**src/rtl/pairing_host_ctrl_if.sv**
```systemverilog
`default_nettype none
// ---------------------------------------------------------------------------
// pairing_host_ctrl_if : 32-bit beat-serial host bus of the pairing run ctrl
// Revision: 1.0
// ---------------------------------------------------------------------------
interface pairing_host_ctrl_if #(
  parameter int ADDR_W = 6,
  parameter int HOST_W = 32
);
  logic              host_valid;
  logic              host_ready;
  logic              host_we;
  logic [ADDR_W-1:0] host_addr;
  logic [HOST_W-1:0] host_wdata;
  logic              host_rvalid;
  logic [HOST_W-1:0] host_rdata;
  logic              host_start;

  modport master (
    output host_valid, host_we, host_addr, host_wdata, host_start,
    input  host_ready, host_rvalid, host_rdata
  );

  modport slave (
    input  host_valid, host_we, host_addr, host_wdata, host_start,
    output host_ready, host_rvalid, host_rdata
  );
endinterface
`default_nettype wire

```
**src/rtl/pairing_host_ctrl.sv**
```systemverilog
`default_nettype none
// ---------------------------------------------------------------------------
// pairing_host_ctrl : host load/run/readback controller for the GF(3^m) core.
// Optional run-length counter enabled by macro PAIRING_RUN_CNT_EN.
// Revision: 1.0
// ---------------------------------------------------------------------------
module pairing_host_ctrl #(
  parameter int DATA_W = 194,
  parameter int ADDR_W = 6,
  parameter int HOST_W = 32,
  parameter int BEATS  = 7   // must equal ceil(DATA_W/HOST_W)
) (
  input  logic              clk,
  input  logic              reset,
  pairing_host_ctrl_if.slave host,
  output logic              busy,
  output logic              done_flag,
  output logic              core_reset,
  input  logic              core_done,
  output logic              ram_sel,
  output logic [ADDR_W-1:0] ram_addr,
  output logic [DATA_W-1:0] ram_wdata,
  output logic              ram_w,
  input  logic [DATA_W-1:0] ram_q,
  output logic [31:0]       run_cycles
);

  localparam int BEAT_W = $clog2(BEATS + 1);
  localparam int DI_W   = $clog2(DATA_W);
  localparam int HI_W   = $clog2(HOST_W);
  localparam logic [BEAT_W-1:0] LAST_BEAT = BEAT_W'(BEATS - 1);

  typedef enum logic [2:0] {
    IDLE       = 3'd0,
    WR_COLLECT = 3'd1,
    WR_COMMIT  = 3'd2,
    RD_ADDR    = 3'd3,
    RD_WAIT    = 3'd4,
    RD_SEND    = 3'd5,
    RUN        = 3'd6,
    FIN        = 3'd7
  } state_e;

  state_e              state_q, state_d;
  logic [BEAT_W-1:0]   beat_q, beat_d;
  logic [ADDR_W-1:0]   addr_q, addr_d;
  logic [DATA_W-1:0]   wbuf_q, wbuf_d;
  logic [DATA_W-1:0]   shift_q, shift_d;
  logic                done_q, done_d;

  // Places one host beat little-endian into the word; bits past DATA_W fall away.
  function automatic logic [DATA_W-1:0] put_beat(
    input logic [DATA_W-1:0] cur,
    input logic [BEAT_W-1:0] idx,
    input logic [HOST_W-1:0] beat
  );
    logic [DATA_W-1:0] r;
    r = cur;
    for (int i = 0; i < DATA_W; i++) begin
      if (i / HOST_W == int'(idx)) begin
        r[DI_W'(i)] = beat[HI_W'(i % HOST_W)];
      end
    end
    return r;
  endfunction

  always_ff @(posedge clk) begin
    if (reset) begin
      state_q <= IDLE;
      beat_q  <= '0;
      addr_q  <= '0;
      wbuf_q  <= '0;
      shift_q <= '0;
      done_q  <= 1'b0;
    end else begin
      state_q <= state_d;
      beat_q  <= beat_d;
      addr_q  <= addr_d;
      wbuf_q  <= wbuf_d;
      shift_q <= shift_d;
      done_q  <= done_d;
    end
  end

  always_comb begin
    state_d          = state_q;
    beat_d           = beat_q;
    addr_d           = addr_q;
    wbuf_d           = wbuf_q;
    shift_d          = shift_q;
    done_d           = done_q;
    host.host_ready  = 1'b0;
    host.host_rvalid = 1'b0;
    host.host_rdata  = '0;

    unique case (state_q)
      IDLE: begin
        host.host_ready = !host.host_start;
        if (host.host_start) begin
          done_d  = 1'b0;
          state_d = RUN;
        end else if (host.host_valid) begin
          addr_d = host.host_addr;
          if (host.host_we) begin
            wbuf_d  = put_beat(wbuf_q, '0, host.host_wdata);
            beat_d  = BEAT_W'(1);
            state_d = WR_COLLECT;
          end else begin
            state_d = RD_ADDR;
          end
        end
      end
      WR_COLLECT: begin
        host.host_ready = 1'b1;
        if (host.host_valid) begin
          wbuf_d = put_beat(wbuf_q, beat_q, host.host_wdata);
          if (beat_q == LAST_BEAT) begin
            beat_d  = '0;
            state_d = WR_COMMIT;
          end else begin
            beat_d = beat_q + BEAT_W'(1);
          end
        end
      end
      WR_COMMIT: state_d = IDLE;
      RD_ADDR:   state_d = RD_WAIT;
      RD_WAIT: begin
        shift_d = ram_q;
        state_d = RD_SEND;
      end
      RD_SEND: begin
        host.host_rvalid = 1'b1;
        host.host_rdata  = shift_q[HOST_W-1:0];
        shift_d          = shift_q >> HOST_W;
        if (beat_q == LAST_BEAT) begin
          beat_d  = '0;
          state_d = IDLE;
        end else begin
          beat_d = beat_q + BEAT_W'(1);
        end
      end
      RUN: begin
        if (core_done) state_d = FIN;
      end
      FIN: begin
        done_d  = 1'b1;
        state_d = IDLE;
      end
      default: state_d = IDLE;
    endcase
  end

  // Port B ownership and core reset follow the registered state only, so the
  // hand-over between host and core always lands on a clock edge.
  assign busy       = (state_q == RUN);
  assign core_reset = (state_q != RUN);
  assign ram_sel    = (state_q != RUN);
  assign ram_w      = (state_q == WR_COMMIT);
  assign ram_addr   = addr_q;
  assign ram_wdata  = wbuf_q;
  assign done_flag  = done_q;

`ifdef PAIRING_RUN_CNT_EN
  logic [31:0] run_cnt_q;

  always_ff @(posedge clk) begin
    if (reset) begin
      run_cnt_q <= '0;
    end else if (state_q == IDLE && host.host_start) begin
      run_cnt_q <= '0;
    end else if (state_q == RUN && run_cnt_q != 32'hFFFF_FFFF) begin
      run_cnt_q <= run_cnt_q + 32'd1;
    end
  end

  assign run_cycles = run_cnt_q;
`else
  assign run_cycles = '0;
`endif

endmodule
`default_nettype wire
```
**src/flat_wrapper.sv**
```systemverilog
// flat-port wrapper written by rule: the top's interface ports become plain ports
module pairing_host_ctrl_flat 
#(
  parameter int DATA_W = 194,
  parameter int ADDR_W = 6,
  parameter int HOST_W = 32,
  parameter int BEATS  = 7                                    
)
  (clk, reset, busy, done_flag, core_reset, core_done, ram_sel, ram_addr, ram_wdata, ram_w, ram_q, run_cycles, host_host_valid, host_host_we, host_host_addr, host_host_wdata, host_host_start, host_host_ready, host_host_rvalid, host_host_rdata);
  pairing_host_ctrl_if #(.ADDR_W(ADDR_W), .HOST_W(HOST_W)) host_i ();
  input  logic clk;
  input  logic reset;
  output logic busy;
  output logic done_flag;
  output logic core_reset;
  input  logic core_done;
  output logic ram_sel;
  output logic [ADDR_W-1:0] ram_addr;
  output logic [DATA_W-1:0] ram_wdata;
  output logic ram_w;
  input  logic [DATA_W-1:0] ram_q;
  output logic [31:0] run_cycles;
  input wire logic [$bits(host_i.host_valid)-1:0] host_host_valid;
  input wire logic [$bits(host_i.host_we)-1:0] host_host_we;
  input wire logic [$bits(host_i.host_addr)-1:0] host_host_addr;
  input wire logic [$bits(host_i.host_wdata)-1:0] host_host_wdata;
  input wire logic [$bits(host_i.host_start)-1:0] host_host_start;
  output wire logic [$bits(host_i.host_ready)-1:0] host_host_ready;
  output wire logic [$bits(host_i.host_rvalid)-1:0] host_host_rvalid;
  output wire logic [$bits(host_i.host_rdata)-1:0] host_host_rdata;
  assign host_i.host_valid = host_host_valid;
  assign host_i.host_we = host_host_we;
  assign host_i.host_addr = host_host_addr;
  assign host_i.host_wdata = host_host_wdata;
  assign host_i.host_start = host_host_start;
  assign host_host_ready = host_i.host_ready;
  assign host_host_rvalid = host_i.host_rvalid;
  assign host_host_rdata = host_i.host_rdata;
  pairing_host_ctrl #(.DATA_W(DATA_W), .ADDR_W(ADDR_W), .HOST_W(HOST_W), .BEATS(BEATS)) u_core (.clk(clk), .reset(reset), .host(host_i), .busy(busy), .done_flag(done_flag), .core_reset(core_reset), .core_done(core_done), .ram_sel(ram_sel), .ram_addr(ram_addr), .ram_wdata(ram_wdata), .ram_w(ram_w), .ram_q(ram_q), .run_cycles(run_cycles));
endmodule
```
**config.mk**
```make
export PLATFORM = ihp-sg13g2
export DESIGN_NAME = pairing_host_ctrl_flat
export DESIGN_NICKNAME = d
export VERILOG_FILES = /design/src/rtl/pairing_host_ctrl_if.sv /design/src/rtl/pairing_host_ctrl.sv /design/src/flat_wrapper.sv
export SDC_FILE = /design/constraint.sdc
export NUM_CORES = 1
export LEC_CHECK = 0
export ABC_AREA = 1
export BUFFER_PORTS_ARGS = -buffer_cell sg13g2_buf_2
export CAP_MARGIN = 20
export CORE_MARGIN = 25
export CORE_UTILIZATION = 48
export CTS_BUF_LIST = sg13g2_buf_4
export CTS_CLUSTER_SIZE = 8
export DETAILED_ROUTE_END_ITERATION = 8
export GPL_TIMING_DRIVEN = 0
export PLACE_DENSITY = 0.85
export SYNTH_ARGS = -nofsm -noshare
export SYNTH_HDL_FRONTEND = slang
export SYNTH_SLANG_ARGS = --single-unit
```
**constraint.sdc**
```tcl
create_clock -name clk -period 1.2 [get_ports clk]
set_clock_uncertainty 0.15 [all_clocks]
set_input_delay 0.24 -clock clk [delete_from_list [all_inputs] [get_ports clk]]
set_output_delay 0.24 -clock clk [all_outputs]
set_load 0.01 [all_outputs]
```
* Word-level counts from Yosys, hierarchy flattened *
Cells that the tools add are included.

cells by class
  add/sub/neg operators = 1
  eq/ne operators = 22
  multiplexer cells = 89
  bitwise logic cells = 2
  reduce and logical (&&, ||, !) cells = 16

operators with widths
  operator                                                         count
  194-bit case mux with 2 select lines                             1
  128-bit two-way mux                                              2
  128-bit case mux with 2 select lines                             1
  112-bit two-way mux                                              1
  1-bit two-way mux                                                66
  3-bit two-way mux                                                11
  32-bit two-way mux                                               1
  3-bit case mux with 7 select lines                               1
  16-bit two-way mux                                               1
  3-bit == test, second input constant                             5
  4-bit AND reduction                                              3
  2-bit != test, second input constant                             5
  5-bit AND reduction                                              2
  3-bit case mux with 3 select lines                               1
  2-bit by 1-bit != test with 1-bit output, second input constant  4
  3-bit by 2-bit == test with 1-bit output, second input constant  2
  3-bit == test, first input constant                              2
  3-bit zero test                                                  2
  3-bit != test, second input constant                             2
  6-bit AND reduction                                              1
  2-bit nonzero test                                               3
  1-bit case mux with 2 select lines                               2
  3-bit by 1-bit adder with 3-bit output, second input constant    1
  2-bit by 3-bit == test with 1-bit output, first input constant   1
  other kinds (8)                                                  9

word-level totals
  flip-flop bits (word level) = 335
  logic and storage cells = 139

* Logic depth before layout (Yosys ltp) *
Gate-level depths: netlist of the first run.

  depth after elaboration = 4
  mapped depth = 10
  mapped depth without buffers = 9

* Worst setup path before layout of the first run *
OpenSTA, ideal clock, no wires.

  path kind = reg2out
  from = register u_core.state_q[0]
  to = output port host_host_rdata[0]
  data arrival time = 0.884 ns
  data required time = 0.810 ns
  setup slack = -0.074 ns
  stages on the path, launching flop included = 9
  path buffers = 2
  cells stage by stage = dfrbpq_1 buf_8 inv_2 nor2_1 inv_1 nor2_1 inv_1 buf_4 nor2b_1

on the way
  word-level cells in the longest chain between the ends = 2

RTL lines
  what                      line                     RTL
  start: declaration        pairing_host_ctrl.sv:44  state_e state_q, state_d;
  start signal: assignment  pairing_host_ctrl.sv:76  state_q <= state_d;
  3-bit == test             pairing_host_ctrl.sv:96  unique case (state_q)
  32-bit two-way mux        pairing_host_ctrl.sv:96
  end: declaration          flat_wrapper.sv:30       output wire logic [$bits(host_i.host_rdata)-1:0] host_host_rdata;

No other way between the ends.

* Worst setup path in the final report of the first run *
  from = register u_core.state_q[0]
  to = output port host_host_rdata[10]

Same word-level chain as after synthesis.

==> results of run 1 <==
power breakdown:
part	internal [uW]	switching [uW]
clock network	1820	2490
logic	5810	6240
registers	15600	1210
total	23300	9950
area by class of cell:
type | instances | area share
plain buffers | 297 | 0.0776
clock inverters | 25 | 0.00343
inverters | 85 | 0.0123
flip-flops and latches | 271 | 0.322
multi-input cells | 1017 | 0.242
clock buffers | 57 | 0.0200
tie cells | 433 | 0.0761
repair buffers | 736 | 0.247
how the worst max path moves through the flow:
stage | from | to | slack [ns] | cells after the start
6_report | u_core.state_q[0] | host_host_rdata[10] | -0.58 | 10
5_1_grt | u_core.state_q[0] | host_host_rdata[8] | -0.71 | 10
4_1_cts | u_core.state_q[0] | host_host_rdata[29] | -0.64 | 11
3_5_place_dp | reset | u_core.shift_q[170] | -1.03 | 11
3_3_place_gp | u_core.state_q[0] | host_host_rdata[30] | -0.33 | 9
2_1_floorplan | u_core.state_q[0] | host_host_rdata[0] | 0.004 | 8
flip-flops by register name, indices dropped and copies added (netlist names):
signal / count
u_core.done_flag: 1
u_core.shift_q: 194
u_core.ram_wdata: 64
u_core.beat_q: 3
u_core.state_q: 3
u_core.ram_addr: 6
metrics by stage:
stage	instance area [um^2]	worst slack [ns]	setup TNS, ns
4_1_cts	39500	-0.639	-59.37
6_report	41300	-0.577	-70.36
2_1_floorplan	28300	0.00363	0
5_1_grt	41300	-0.706	-89.84
3_3_place_gp	31300	-0.327	-66.67
3_5_place_dp	32200	-1.03	-222.15
kinds of logic (layout without fill, tap and decap cells):
kind of cell	Yosys count	after routing	share of synthesized area
other	2	433	0.000577
AOI/OAI and AO/OA	679	679	0.245
DFF	271	271	0.528
and+or+nand+nor	338	338	0.115
buffers and inverters	383	1200	0.112
cells in the mapped netlist:
library cell  count
buf_4            12
dfrbpq_1        271
inv_1            84
a21oi_1         431
tiehi             1
inv_2             1
or2_1             1
tielo             1
nor3_1            8
nor2_1           63
nand3_1          28
nand2_2           4
nand2_1          37
nor2b_1         195
nor2_2            2
buf_8             1
buf_2            47
o21ai_1         248
buf_1           238
routing by layer:
metal   part of all wire  up-vias  routed length [um]  GRT usage
Metal1                 -     7725                   -          -
Metal3              0.36     1651               38000      0.210
Metal5           0.00061        -                  65          0
Metal4              0.15       19               15600     0.0338
Metal2              0.49     8670               52300      0.428
repair_timing:
| item | CTS | global route |
|---|---|---|
| hold endpoints to repair | 249 | 4 |
| setup buffers | 25 | 34 |
| setup endpoints to repair | 308 | 308 |
| hold buffers | 214 | 4 |
| pin swaps | 20 | 25 |
| resized for setup | 369 | 259 |
worst register-to-register path, delay by kind of cell (launching register included):
family | cells | stage delay (ns)
compound gates | 2 | 0.19
buf+inv | 4 | 0.39
flops | 1 | 0.19
simple gates | 3 | 0.47
==> metrics.cfg, run 1 <==
[final_layout]
post-route-util = 0.797
syn2layout_area_growth_pct = 64.1
diodes = 0
final-seq-area_um2 = 13300
final_nets = 3135
drive_gt1_frac = 0.283
fillers = 1725
layout_common_cells = buf_2, a21oi_1, tiehi
multi_input_area_um2 = 10000
final_common_cell = buf_2
stdcell_count = 2921

[min_path]
min_path_type = in -> reg
min_path_cells = 4
hold_end = u_core.shift_q[44]
min-delay-start = ram_q[44]

[synth]
syn_inst = 1673
synth_area_leader_cell = dfrbpq_1
yosys_warnings = 1
syn-cell-area_um2 = 25200
ys_ff_latch = 271
ys_types = 19
syn_avg_cell_area_um2 = 15.0
synthTopCellsByArea = dfrbpq_1, a21oi_1, o21ai_1
synth_top_area_share = 0.528
ys_seq_area_frac = 0.528

[die]
tapCellCount = 0
die_w_um = 279
start_util = 0.486
core_um2 = 51800
dieArea_um2 = 77800
die_h_um = 279
num_rows = 60
num_io_pins = 509

[drt]
routed_wl_um = 106000
drtIter0Drc = 1981
wl_per_cell_um = 36.3
drt-pass1-iter-count = 5
num_vias = 18065
avgViaCountPerCell = 6.18
remaining_drc_errors = 0
antenna_left = 0

[clock_network]
root_buffer = buf_4
cts_tree = done
clockBufferDepth = 3
clkLatencyLatePin_ns = 0.40
cts_buffers = 56
clkTransAtPathRegs_ns = 0.05
clock-sinks = 271
h-tree-depth = 3

[grt]
grt_pass1_wl_um = 138000
antenna_found_initial = 0
grt_max_degree = 9
grt_pass1_vias = 16429
grt_usage = 0.161
gr-total-overflow = 0

[pwr]
cellPowerDensity_nw_per_um2 = 804
power_uw = 33200
p_leak_uw = 1.11
ir_drop_mv = 15.2

[critical_path]
path_cells = inv_8 -> buf_8 -> nor2_2 -> inv_2 -> nor2_2 -> inv_4 -> buf_1 -> buf_8 -> nor2b_1 -> buf_2
crit_required_ns = 0.81
r2r_slack_ns = -0.34
endpoint_kind = output pin
crit_buf_inv = 7
path_max_fanout = 4
r2r_cells = 9
timing.rr.start = u_core.state_q[2]
slowest_stage = dfrbpq_2
timing.rr.end = u_core.ram_addr[3]
cpPeakStageDelay_ns = 0.22
cp_top_family = buffers and inverters
crit_type = reg -> out
setup.worst_path.start_class = register
crit_arrival_ns = 1.39

[timing]
fmax_mhz = 563
slew_headroom = 0.881
setup_viol = 308
report.final.slew_viol_count = 0
fin_ws_ns = -0.577
worstMarginPinSlew_ns = 0.298
drv_fanout = 0
hold_slack_ns = 0.0355
final_hold_viol_count = 0
rsz0062_at_grt = true
fin_crit_sh = 1.48
fin_crit_ns = 1.78

[status]
status = complete, but fails checks
violations = setup timing

[job]
cap_violations = 0

[place]
portBuffers = 329
gp_congestion = 0.612
placed_cells = 2564
dpl.hpwl_um = 65200

No activity file was read; power rests on OpenSTA's default activity.
==> inputs of run 2 (changes only) <==
--- a/config.mk
+++ b/config.mk
@@ -5,7 +5,7 @@
 export SDC_FILE = /design/constraint.sdc
 export NUM_CORES = 1
 export LEC_CHECK = 0
-export ABC_AREA = 1
+export ABC_AREA = 0
 export BUFFER_PORTS_ARGS = -buffer_cell sg13g2_buf_2
 export CAP_MARGIN = 20
 export CORE_MARGIN = 25
@@ -14,7 +14,7 @@
 export CTS_CLUSTER_SIZE = 8
 export DETAILED_ROUTE_END_ITERATION = 8
 export GPL_TIMING_DRIVEN = 0
-export PLACE_DENSITY = 0.85
+export PLACE_DENSITY = 0.84
 export SYNTH_ARGS = -nofsm -noshare
 export SYNTH_HDL_FRONTEND = slang
 export SYNTH_SLANG_ARGS = --single-unit
==> run 2 against run 1 <==
Compared with the run above: the flow still finishes with violations (setup timing); critical path depth is 3 lower; die area is 3.1% higher; total power is 19% lower; core utilization is 3.6 points lower; cell area is 1.3% lower; final cell count is 3.0% lower; sequential share of layout area is 0.44 points higher; critical endpoint is now host_host_rdata[17].
==> metrics.cfg, run 2 <==
[status]
status = complete, but fails checks
violations = setup timing

[synth]
yosys_warnings = 1  ; unchanged
ys_types = 31  ; +12
synthTopCellsByCount = nor2_1, dfrbpq_1, buf_1, mux2_1, nor3_1
syn_inst = 1616  ; -3.4%
synth_top_area_share = 0.509  ; -0.0190
synth_area_leader_cell = dfrbpq_1
synth-main-ff-cell = dfrbpq_1
synth_most_common_cell = nor2_1
syn_avg_cell_area_um2 = 16.2  ; +7.4%
syn-cell-area_um2 = 26100  ; +3.7%
synthTopCellsByArea = dfrbpq_1, mux2_1, nor2_1
ys_seq_area_frac = 0.509  ; -0.0190
ys_ff_latch = 271  ; unchanged

[critical_path]
crit_type = reg -> out
crit_arrival_ns = 1.25  ; -0.14 ns
crit_path_start = u_core.state_q[1]
setup.worst_path.start_class = register
path_max_fanout = 8  ; +4
crit_required_ns = 0.81  ; about the same
endpoint_kind = output pin
timing.rr.start = u_core.state_q[0]

[timing]
fin_ws_ns = -0.437  ; +0.140 ns
fmax_mhz = 611  ; +8.6%
rsz0062_at_grt = true
setup_viol = 307  ; -0.32%
hold_slack_ns = 0.0353  ; -0.000164 ns
fin_crit_sh = 1.36  ; -0.117
report.final.slew_viol_count = 0  ; unchanged
slew_headroom = 0.880  ; -0.00132
fin_crit_ns = 1.64  ; -0.140 ns
worstMarginPinSlew_ns = 0.302  ; +0.00330 ns
final_hold_viol_count = 0  ; unchanged
drv_fanout = 0  ; unchanged

[drt]
antenna_left = 0  ; unchanged
wl_per_cell_um = 34.1  ; -5.9%
drtIter0Drc = 1537  ; -22%
num_vias = 16152  ; -11%
remaining_drc_errors = 0  ; unchanged
avgViaCountPerCell = 5.70  ; -7.8%
routed_wl_um = 96700  ; -8.7%
drt-pass1-iter-count = 5  ; unchanged

[place]
portBuffers = 329  ; unchanged
dpl.hpwl_um = 63500  ; -2.6%
gp_congestion = 0.601  ; -1.9%
placed_cells = 2482  ; -3.2%
post-place-ws_ns = -0.807  ; +0.220 ns

[pwr]
ir_drop_mv = 17.2  ; +13%
power_uw = 26800  ; -19%
p_leak_uw = 1.19  ; +6.6%
cellPowerDensity_nw_per_um2 = 658  ; -18%

[clock_network]
clockBufferDepth = 3  ; unchanged
root_buffer = buf_4
clkLatencyLatePin_ns = 0.42  ; +0.02 ns
clkTransAtPathRegs_ns = 0.05  ; about the same
h-tree-depth = 3  ; unchanged
cts_tree = done
clock-sinks = 271  ; unchanged
cts_buffers = 59  ; +5.4%

[min_path]
min_path_type = in -> reg
min-delay-start = ram_q[126]

[die]
die_w_um = 283  ; +1.5%
tapCellCount = 0  ; unchanged
start_util = 0.487  ; +0.00169
num_io_pins = 509  ; unchanged
dieArea_um2 = 80200  ; +3.1%
num_rows = 61  ; +1.7%
core_um2 = 53600  ; +3.4%
die_h_um = 283  ; +1.5%

[grt]
grt_pass1_wl_um = 124000  ; -11%
use_metal4 = 0.0154  ; -0.0184
top_usage_layer = Metal2
gr-total-overflow = 0  ; unchanged
use_metal2 = 0.382  ; -0.0458
grt_max_degree = 11  ; +2
antenna_found_initial = 0  ; unchanged
grt_use_metal3 = 0.176  ; -0.0338
grt_usage = 0.137  ; -0.0237
grt_pass1_vias = 14751  ; -10%

[final_layout]
final_nets = 3045  ; -2.9%
layout_common_cells = buf_2, nor2_1, buf_1
stdcell_count = 2834  ; -3.0%
regMostFlops = u_core.shift_q
final_common_cell = buf_2
diodes = 0  ; unchanged
largest_register_ffs = 194  ; unchanged
syn2layout_area_growth_pct = 56.1
post-route-util = 0.761  ; -0.0363
drive_gt1_frac = 0.256  ; -0.0273

[job]
cap_violations = 0  ; unchanged

run 2: path summary, 6_finish.rpt:
| check | to | slack [ns] | cells after the start |
|---|---|---|---|
| hold reg to reg | u_core.shift_q[164] | 0.15 | 2 |
| setup / recovery | host_host_rdata[17] | -0.44 | 7 |
| setup reg to reg | u_core.ram_wdata[71] | -0.42 | 10 |
| hold / removal | u_core.shift_q[126] | 0.04 | 4 |
run 2: logic make-up after synthesis:
group / after synthesis / synth area share
compound gates: 104 / 0.0389
buf+inv: 289 / 0.0886
flops: 271 / 0.509
mux: 179 / 0.124
other cells: 2 / 0.000556
simple gates: 771 / 0.239
run 2: layout make-up:
| type | count | area (um^2) |
|---|---|---|
| tie cells | 433 | 3140 |
| clock inverters | 23 | 138 |
| flip-flops and latches | 271 | 13300 |
| clock buffers | 65 | 943 |
| repair buffers | 701 | 9010 |
| multi-input cells | 1054 | 11200 |
| fillers | 2038 | 12800 |
| inverters | 5 | 47.2 |
| plain buffers | 282 | 3040 |
run 2: report_power, final:
group	switching, uW	internal [uW]
registers	530	13900
logic	3650	4170
clock network	2540	2060
total	6710	20100
run 2: routing by layer:
layer	share of wire	up-vias	wire, um
Metal1	-	7397	-
Metal4	0.11	23	10400
Metal3	0.34	1174	33200
Metal5	0.0023	-	221
Metal2	0.55	7558	52800
run 2: repair_timing:
action / 4_1_cts / 5_1_grt
cloned: 0 / 0
hold endpoints to repair: 245 / 8
resized for setup: 251 / 200
pin swaps: 44 / 56
setup endpoints to repair: 309 / 302
hold buffers: 198 / 8
setup buffers: 18 / 40
run 2: worst max-delay path, stage by stage (launching register included):
cell and delay [ns]:
dfrbpq_2 0.19, nand2b_2 0.12, nor2_2 0.07, buf_8 0.11
buf_16 0.08, buf_16 0.07, and2_1 0.10, buf_2 0.10
run 2: through the flow:
stage          setup TNS [ns]  area [um^2]
6_report               -62.41        40700
5_1_grt                -82.72        40700
4_1_cts                -51.43        39000
3_5_place_dp          -150.99        33000
3_3_place_gp           -44.46        32200
2_1_floorplan               0        29200
==> inputs of run 3 (changes only) <==
--- a/config.mk
+++ b/config.mk
@@ -15,6 +15,7 @@
 export DETAILED_ROUTE_END_ITERATION = 8
 export GPL_TIMING_DRIVEN = 0
 export PLACE_DENSITY = 0.84
+export REMOVE_ABC_BUFFERS = 1
 export SYNTH_ARGS = -nofsm -noshare
 export SYNTH_HDL_FRONTEND = slang
 export SYNTH_SLANG_ARGS = --single-unit
==> run 3 against run 2 <==
Compared with the run above: the flow still finishes with violations (setup timing); setup slack worse by 0.19 ns; wire length shrank 4.8%; critical path depth grew 4; maximum frequency decreased by 11%; core utilization down 3.1 points; first-iteration DRC count up 4.6%; worst hold slack gained 0.0040 ns; sequential share of layout area grew 1.4 points; via count fell by 3.6%; global-route usage decreased by 0.38 points; critical path type unchanged; highest routed layer unchanged.
==> metrics.cfg, run 3 (synthesis gave the netlist of run 2 again) <==
[job]
cap_violations = 0  ; unchanged

[die]
die_h_um = 283  ; unchanged
tapCellCount = 0  ; unchanged
dieArea_um2 = 80200  ; unchanged
start_util = 0.487  ; unchanged
core_um2 = 53600  ; unchanged
num_rows = 61  ; unchanged
num_io_pins = 509  ; unchanged
die_w_um = 283  ; unchanged

[clock_network]
clkTransAtPathRegs_ns = 0.05  ; about the same
cts_tree = done
clock-sinks = 271  ; unchanged
clockBufferDepth = 3  ; unchanged
clkLatencyLatePin_ns = 0.41  ; about the same
root_buffer = buf_4
cts_buffers = 59  ; unchanged
h-tree-depth = 3  ; unchanged

[pwr]
cellPowerDensity_nw_per_um2 = 683  ; +3.8%
p_leak_uw = 1.29  ; +8.4%
ir_drop_mv = 5.75  ; -67%

[drt]
avgViaCountPerCell = 5.90  ; +3.5%
antenna_left = 0  ; unchanged
drtIter0Drc = 1607  ; +4.6%
remaining_drc_errors = 0  ; unchanged
drt-pass1-iter-count = 5  ; unchanged
dr_wl_metal3_um = 32100  ; -3.3%
wl_metal4_um = 11800  ; +13%
metal2_length_um = 48100  ; -8.9%
num_vias = 15569  ; -3.6%
routed_wl_um = 92100  ; -4.8%
top_layer = Metal5
wl_per_cell_um = 34.9  ; +2.3%

[critical_path]
crit_arrival_ns = 1.44  ; +0.19 ns
crit_type = reg -> out
crit_required_ns = 0.81  ; about the same
path_max_fanout = 6  ; -2
setup.worst_path.start_class = register
endpoint_kind = output pin

[place]
dpl.hpwl_um = 56800  ; -10%
post-place-ws_ns = -1.43  ; -0.626 ns
placed_cells = 2274  ; -8.4%
gp_congestion = 0.608  ; +1.3%
portBuffers = 330  ; +0.30%

[final_layout]
diodes = 0  ; unchanged
final_common_cell = buf_2
syn2layout_area_growth_pct = 49.8
largest_register_ffs = 194  ; unchanged
layout_common_cells = buf_2, nor2_1, tiehi
multi_input_area_um2 = 10800  ; -2.9%
final-seq-area_um2 = 13300  ; unchanged
fillers = 2054  ; +0.79%
regMostFlops = u_core.shift_q
final_nets = 2842  ; -6.7%
stdcell_count = 2639  ; -6.9%
drive_gt1_frac = 0.252  ; -0.00419

[timing]
final_hold_viol_count = 0  ; unchanged
report.final.slew_viol_count = 0  ; unchanged
setup_viol = 302  ; -1.6%
worstMarginPinSlew_ns = 0.261  ; -0.0404 ns
fin_crit_sh = 1.53  ; +0.161
fin_crit_ns = 1.83  ; +0.193 ns
fin_ws_ns = -0.630  ; -0.193 ns
slew_headroom = 0.896  ; +0.0161
fmax_mhz = 546  ; -11%
hold_slack_ns = 0.0393  ; +0.00396 ns
rsz0062_at_grt = true
drv_fanout = 0  ; unchanged

[grt]
grt_usage = 0.134  ; -0.00384
antenna_found_initial = 0  ; unchanged
grt_pass1_vias = 14691  ; -0.41%
grt_max_degree = 9  ; -2
gr-total-overflow = 0  ; unchanged
grt_pass1_wl_um = 122000  ; -1.3%

[status]
violations = setup timing
status = complete, but fails checks

[min_path]
min_path_type = in -> reg

## run 3: repair_timing
action / 4_1_cts / 5_1_grt
resized for setup: 208 / 230
setup endpoints to repair: 309 / 309
hold buffers: 205 / 8
pin swaps: 12 / 34
hold endpoints to repair: 253 / 8
setup buffers: 37 / 30
## run 3: where the power goes
group / internal (uW) / total (uW) / switching, uW
Clock: 2100 / 4650 / 2550
Combinational: 4040 / 7670 / 3630
Sequential: 13900 / 14400 / 526
Total: 20000 / 26700 / 6710
## run 3: layer usage
metal	up-vias	track usage
Metal4	18	0.0282
Metal2	7382	0.363
Metal3	1188	0.167
Metal1	6981	-
Metal5	-	0
## run 3: worst paths after layout
check / from / to / slack (ns) / cells after the start
hold / removal: ram_q[105] / u_core.shift_q[105] / 0.04 / 4
setup / recovery: u_core.state_q[0] / busy / -0.63 / 11
hold reg to reg: u_core.shift_q[169] / u_core.shift_q[169] / 0.15 / 2
setup reg to reg: u_core.state_q[0] / u_core.ram_wdata[72] / -0.61 / 14
## run 3: worst max-delay path, cell delays in order, from the launching register on
cell and delay (ns):
dfrbpq_2 0.21, buf_8 0.09, buf_1 0.08, buf_8 0.08, buf_8 0.07, buf_8 0.07, buf_16 0.08, buf_16 0.07
nor2b_2 0.07, nand2_2 0.11, inv_2 0.05, buf_8 0.08
## run 3: cell type report
class / count / share of cell area
sequential: 271 / 0.340
clock buffer: 65 / 0.0241
multi-input combinational: 1054 / 0.277
tie: 433 / 0.0804
inverter: 5 / 0.00125
timing repair buffer: 780 / 0.272
clock inverter: 31 / 0.00524
## run 3: stage by stage
step / cell area [um^2] / TNS, ns / total power, uW / util
5_1_grt: 39100 / -106.88 / 27600 / 0.730
6_report: 39100 / -88.78 / 26700 / 0.730
2_1_floorplan: 26900 / -968.14 / 18200 / -
3_3_place_gp: 29900 / -1672.46 / 17900 / 0.559
3_5_place_dp: 31300 / -237.96 / 19200 / 0.583
4_1_cts: 37200 / -83.30 / 24600 / 0.694
